## src/rtl/mod5_sequence_monitor.sv

```systemverilog
// mod5_sequence_monitor
//
// Sequence checker for a 3-bit modulo-5 counter. The block samples the counter's
// value on every clock edge and checks that it follows 0->1->2->3->4->0.
// - Each accepted 4->0 wrap produces a one-cycle Carry pulse and increments
//   the Wraps count.
// - Any illegal value, or any skipped step, latches a sticky fault. The value
//   seen and the value expected at the first fault are captured.
//
// Parameters:
//   WRAP_W       width of the wrap counter
//   AUTO_RESYNC  0: stay in FAULT until rst; 1: return to SYNC one cycle later
//
// Optional feature macro:
//   MOD5_MON_ERRCNT_EN  adds the ErrCnt[7:0] port, a saturating fault-event counter
//
// Ports:
//   clk     clock, shared with the upstream counter
//   rst     asynchronous active-high reset
//   In      count value from the upstream counter
//   Carry   one-cycle pulse per accepted wrap
//   Wraps   accepted wraps, modulo 2^WRAP_W
//   State   00 SYNC, 01 TRACK, 10 FAULT
//   Err     sticky fault flag
//   ErrVal  In sampled at the first fault
//   ErrExp  expected value at the first fault
//   ErrCnt  fault events, saturating at 255 (MOD5_MON_ERRCNT_EN only)

module mod5_sequence_monitor #(
    parameter int unsigned WRAP_W      = 8,
    parameter bit          AUTO_RESYNC = 1'b0
) (
    input  logic              clk,
    input  logic              rst,
    input  logic [2:0]        In,
    output logic              Carry,
    output logic [WRAP_W-1:0] Wraps,
    output logic [1:0]        State,
    output logic              Err,
    output logic [2:0]        ErrVal,
    output logic [2:0]        ErrExp
`ifdef MOD5_MON_ERRCNT_EN
    ,
    output logic [7:0]        ErrCnt
`endif
);

    typedef enum logic [1:0] {
        StSync  = 2'b00,
        StTrack = 2'b01,
        StFault = 2'b10
    } state_t;

    state_t     state_q;
    logic [2:0] exp_q;    // next expected value, never 5..7

    logic       fault;
    logic [2:0] cap_exp;  // expected value to record if this edge faults

    assign State = state_q;

    // In SYNC, an out-of-range value faults. Such a value can never also be the
    // 0 that enters TRACK, so fault priority is implicit.
    always_comb begin
        fault   = 1'b0;
        cap_exp = 3'd0;
        unique case (state_q)
            StSync: begin
                fault = (In > 3'd4);
            end
            StTrack: begin
                fault   = (In != exp_q);
                cap_exp = exp_q;
            end
            default: begin
            end
        endcase
    end

    always_ff @(posedge clk or posedge rst) begin
        if (rst) begin
            state_q <= StSync;
            exp_q   <= 3'd0;
            Carry   <= 1'b0;
            Wraps   <= '0;
            Err     <= 1'b0;
            ErrVal  <= 3'd0;
            ErrExp  <= 3'd0;
`ifdef MOD5_MON_ERRCNT_EN
            ErrCnt  <= 8'd0;
`endif
        end else begin
            Carry <= 1'b0;
            if (fault) begin
                state_q <= StFault;
                exp_q   <= 3'd0;
                Err     <= 1'b1;
                // Only the first fault is captured.
                if (!Err) begin
                    ErrVal <= In;
                    ErrExp <= cap_exp;
                end
`ifdef MOD5_MON_ERRCNT_EN
                if (ErrCnt != 8'hFF) begin
                    ErrCnt <= ErrCnt + 8'd1;
                end
`endif
            end else begin
                unique case (state_q)
                    StSync: begin
                        if (In == 3'd0) begin
                            state_q <= StTrack;
                            exp_q   <= 3'd1;
                        end
                    end
                    StTrack: begin
                        if (In == 3'd4) begin
                            exp_q <= 3'd0;
                            Carry <= 1'b1;
                            Wraps <= Wraps + WRAP_W'(1);
                        end else begin
                            exp_q <= In + 3'd1;
                        end
                    end
                    StFault: begin
                        // In is ignored here; Wraps and the capture are frozen.
                        if (AUTO_RESYNC) begin
                            state_q <= StSync;
                        end
                    end
                    default: begin
                        state_q <= StSync;
                        exp_q   <= 3'd0;
                    end
                endcase
            end
        end
    end

endmodule

```

## config.mk

```make
export PLATFORM = ihp-sg13g2
export DESIGN_NAME = mod5_sequence_monitor
export DESIGN_NICKNAME = d
export VERILOG_FILES = /design/src/rtl/mod5_sequence_monitor.sv
export SDC_FILE = /design/constraint.sdc
export NUM_CORES = 1
export LEC_CHECK = 0
export ABC_AREA = 1
export BUFFER_PORTS_ARGS = -buffer_cell sg13g2_buf_4
export CAP_MARGIN = 30
export CORE_MARGIN = 24
export CORE_UTILIZATION = 30
export DETAILED_ROUTE_END_ITERATION = 16
export SLEW_MARGIN = 15
export SYNTH_ARGS = -nofsm -noshare
export SYNTH_HDL_FRONTEND = slang
export SYNTH_SLANG_ARGS = --single-unit
```

## constraint.sdc

```tcl
create_clock -name clk -period 1.1 [get_ports clk]
set_input_delay 0.165 -clock clk [delete_from_list [all_inputs] [get_ports clk]]
set_output_delay 0.165 -clock clk [all_outputs]
set_load 0.02 [all_outputs]
```

# Word level (Yosys, flattened, before mapping)
# Index checks and enable logic that the tools add are counted.
[op_classes] n_mul=0 bitwise=2 n_reduce_logical=7 eq_ne=7 magnitude_cmp=1 n_addsub=2 shift=0 n_div=0 n_mux=12
[op_table] op="$mux W3" n=4
[op_table] op="$pmux W3 S3" n=1
[op_table] op="$add A8 B1 Y8 const B" n=1
[op_table] op="$reduce_and A2 Y1" n=3
[op_table] op="$mux W2" n=2
[op_table] op="$pmux W2 S2" n=1
[op_table] op="$add A3 B1 Y3 const B" n=1
[op_table] op="$eq A3 B3 Y1 const B" n=1
[op_table] op="$gt A3 B3 Y1 const B" n=1
[op_table] op="$logic_not A3 Y1" n=1
[op_table] op="$mux W1" n=3
[op_table] op="$ne A3 B3 Y1" n=1
[op_table] op="$ne A3 B3 Y1 const B" n=1
[op_table] op="$reduce_and A3 Y1" n=1
[op_table] op="$eq A2 B1 Y1 const B" n=1
[op_table] op="$eq A2 B2 Y1 const B" n=1
[op_table] op="$logic_not A2 Y1" n=1
[op_table] op="$ne A2 B1 Y1 const B" n=1
[op_table] op="$ne A2 B2 Y1 const B" n=1
[op_table] op="$not A1 Y1" n=2
[op_table] op="$pmux W1 S2" n=1
[op_table] op="$reduce_or A2 Y1" n=1
[word_totals] memories=0 output_inout_bits=18 register_bits=21 rom_bits=0 ram_bits=0 latch_bits=0 wordCells=38

# Logic depth before layout (Yosys ltp)
[logic_depth] ltp_word=4 ltp_mapped=8

# Worst setup path after synthesis
# OpenSTA, ideal clock, no wires.
[synth_path] path_type="flip-flop to flip-flop" startpoint="register state_q[0] (netlist: State[0])" endpoint="register Wraps[0]" path_stages_with_launch=8 path_slack_ps=130 path_buffers=1 setup_ps=126 t_required_ps=974 t_arrival_ps=844 period_less_slack_ps=970 path_cell_list="dfrbpq_1 -> inv_4 -> nor2_1 -> inv_1 -> nor2_2 -> nand2_2 -> buf_8 -> xnor2_1"
[synth_between] elab_chain_len=4
[synth_lines] element="start, declared" line_no="54" source="state_t state_q;"
[synth_lines] element="start signal, assigned" line_no="82" source="state_q <= StSync;"
[synth_lines] element="start signal, assigned" line_no="95" source="state_q <= StFault;"
[synth_lines] element="start signal, assigned" line_no="112" source="state_q <= StTrack;"
[synth_lines] element="$eq A2 B1 Y1 / $logic_not A2 Y1 (equally long branches)" line_no="67, 109"
[synth_lines] element="$pmux W1 S2" line_no="67" source="unique case (state_q)"
[synth_lines] element="$not A1 Y1 (no source line)"
[synth_lines] element="$reduce_and A3 Y1 (no source line) (*)"
[synth_lines] element="end signal, assigned" line_no="120" source="Wraps <= Wraps + WRAP_W'(1);"
[synth_lines] element="end, declared" line_no="37" source="output logic [WRAP_W-1:0] Wraps,"
# Mark *: on every way between the ends. The rest lies on a longest branch, timed or not.
# A chain may end at the register's enable or synchronous reset.

# Worst setup path after layout
[layout_path] startpoint="register exp_q[0]" endpoint="register exp_q[2]"
[layout_between] elab_chain_len=4
[layout_lines] element="start, declared" line_no="55" source="logic [2:0] exp_q;"
[layout_lines] element="start signal, assigned" line_no="122" source="exp_q <= In + 3'd1;"
[layout_lines] element="$ne A3 B3 Y1 (*)" line_no="72" source="fault = (In != exp_q);"
[layout_lines] element="$pmux W1 S2 (*)" line_no="67"
[layout_lines] element="$ne A3 B3 Y1 (no source line) / $ne A2 B2 Y1 (equally long branches)"
[layout_lines] element="$reduce_and A2 Y1 (no source line)"
# Marked as above.

==> impl_metrics.json <==
{
  "finish.instance_area_mm2": 0.00234,
  "crit_start": "exp_q[0]",
  "numCtsBuffers": 5,
  "maxSlewHeadroom": 0.924,
  "ant_nets": 0,
  "hold_class": "in2reg",
  "dieArea_mm2": 0.0161,
  "syn-num-nets": 120,
  "die_h_um": 127,
  "portBuffers": 22,
  "setup_viol_count_final": 0,
  "pin_count": 23,
  "ys_seq_area_frac": 0.550,
  "grt_use_total": 0.0301,
  "rrSetupSlack_ns": 0.008,
  "core_area_mm2": 0.00595,
  "dr_wl_metal4_um": 91,
  "final_nets": 158,
  "dr.pass1.iters": 4,
  "p_leak_nw": 234,
  "clk_pin_slew_ns": 0.04,
  "switching_share": 0.176,
  "worst-path-max-fanout": 6,
  "antenna_found_initial": 0,
  "crit_slowest_cell": "dfrbpq_1",
  "r2r-end": "exp_q[2]",
  "pre_cts_slack_ns": 0.0131,
  "tap_cells": 0,
  "endpoint": "exp_q[2]",
  "synthDistinctLibCells": 16,
  "layout_commonest_cell": "nand2_1",
  "fmax_mhz": 916,
  "area_growth_pct": 25.2,
  "die_w_um": 127,
  "viasPerCell": 5.53,
  "wl_per_cell_um": 22.3,
  "cp-end-kind": "flip-flop",
  "root_buffer": "buf_4",
  "final_util": 0.394,
  "p_comb_frac": 0.110,
  "synth.area.top_cells": "dfrbpq_1 55%, nand2_1 11%, nand3_1 7.3%",
  "powerDensity_mw_per_mm2": 696,
  "vias": 851,
  "syn_inst": 115,
  "tightest_slew_ns": 0.191,
  "n_antenna_cell": 0,
  "route.metal3.wl_um": 1490,
  "cts.sinks": 21,
  "drc": 0,
  "finalCritPeriodShare": 0.993,
  "critPathKind": "reg2reg",
  "hold_viol_final": 0,
  "rows": 20,
  "period_minus_slack_ns": 1.09,
  "n_fill_cell": 395,
  "vdd_drop_max_mv": 13.2,
  "ys_ff_latch": 21,
  "top_layer": "Metal4",
  "final.setup.worst_slack_ns": 0.00781,
  "place_hpwl_um": 2680,
  "netlist_area_mm2": 0.00187,
  "avgSynthCellArea_um2": 16.3,
  "drv_fanout": 0,
  "r2r-start": "exp_q[0]",
  "slowest_delay_ns": 0.21,
  "grt_pass1_wl_um": 5130,
  "intPower_mw": 1.34,
  "crit_chain": "xnor2_1 -> nand3_1 -> nand2_1 -> nand2_2 -> buf_1 -> o21ai_1",
  "ctsHtreeMaxLevel": 2,
  "holdWs_ns": 0.170,
  "cts_hold_buffers": 0,
  "cts_tree": "done",
  "clk_latency_ns": 0.19,
  "place_congestion": 0.482,
  "clock_skew_ns": 0.00589,
  "pwr-share-seq": 0.682,
  "grt_overflow": 0,
  "drtIter0Drc": 91,
  "status": "completed",
  "crit_arrival_ns": 1.14,
  "placed_area_mm2": 0.00222,
  "synth_largest_area_cell": "dfrbpq_1",
  "clock_path_buffers": 2,
  "grt_max_degree": 9,
  "ff2ff_path_depth": 6,
  "clockPowerShare": 0.208,
  "maxCapViolCount": 0,
  "wl_metal2_um": 1850,
  "p_sw_mw": 0.288,
  "layout-drive-gt1-share": 0.240,
  "start_util": 0.314,
  "wl_um": 3430,
  "slew_viol_final": 0,
  "yosys_warnings": 1,
  "crit_required_ns": 1.15,
  "most-common-layout-cells": "29 x nand2_1, 28 x buf_4, 20 x dfrbpq_1",
  "synth_top_area_frac": 0.550,
  "grt_pass1_vias": 827,
  "crit_path_start_kind": "flip-flop"
}
-- critical path, delay by kind of cell (launching register included) --
kind                   cells  cell delay (ns)
AND/OR/NAND/NOR            3             0.41
flip-flops                 1             0.21
AO/OA/AOI/OAI              1             0.12
XOR/XNOR                   1             0.10
buffers and inverters      1             0.10
-- synthesized netlist by cell type, drive strengths merged --
library cell / instances
a21o: 1
a21oi: 1
buf: 1
dfrbpq: 21
inv: 10
nand2: 32
nand3: 15
nor2: 8
nor2b: 3
nor3: 1
o21ai: 11
xnor2: 7
xor2: 4
-- through the flow --
stage / TNS, ns / cells / power (mW)
after global routing: -0.166 / 154 / 1.70
final: 0 / 154 / 1.63
after detailed placement: 0 / 142 / 1.29
after floorplan: 0 / 115 / 1.22
after CTS: 0 / 150 / 1.63
after global placement: 0 / 142 / 1.29
-- cell families after synthesis --
kind of cell | count (synthesis) | synth area share
compound gates | 13 | 0.0650
simple gates | 59 | 0.255
flops | 21 | 0.550
buf+inv | 11 | 0.0446
xor+xnor | 11 | 0.0854
-- final cells by class --
cell class / instances / area [um2] / share of cell area
Multi-Input combinational cell: 83 / 758 / 0.324
Inverter: 10 / 59.9 / 0.0256
Clock inverter: 3 / 16.3 / 0.00697
Sequential cell: 21 / 1030 / 0.440
Timing Repair Buffer: 32 / 405 / 0.173
Clock buffer: 5 / 72.6 / 0.0310
-- flip-flops by register name, indices dropped and copies added (netlist names) --
register,flops
State,2
Carry,1
Wraps,8
Err,1
exp_q,3
ErrExp,3
ErrVal,3
-- what timing repair did --
action / 4_1_cts / 5_1_grt
setup buffers: 0 / 4
resized for setup: 0 / 3
endpoints found under the setup margin: 0 / 13
-- routing by layer --
layer   vias up  track usage
Metal2      370       0.0775
Metal3       16       0.0466
Metal1      465            -
Metal4        0            0
Metal5        -            0
-- power by group through the flow --
stage,clock network [mW],registers [mW],logic (mW)
floorplan,0,1.13,0.0943
global placement,0,1.12,0.166
detailed placement,0,1.12,0.166
CTS,0.349,1.11,0.168
global route,0.389,1.11,0.196
finish,0.339,1.11,0.180
-- worst min-delay path by stage --
stage,start,to,cells past startpoint
after CTS,In[1],ErrVal[1],3
after global routing,In[1],ErrVal[1],3
final,In[1],ErrVal[1],3
after floorplan,In[0],ErrVal[0],2
after detailed placement,ErrExp[2],ErrExp[2],2
after global placement,ErrVal[1],ErrVal[1],2
Power figures use the tool's default switching activity.
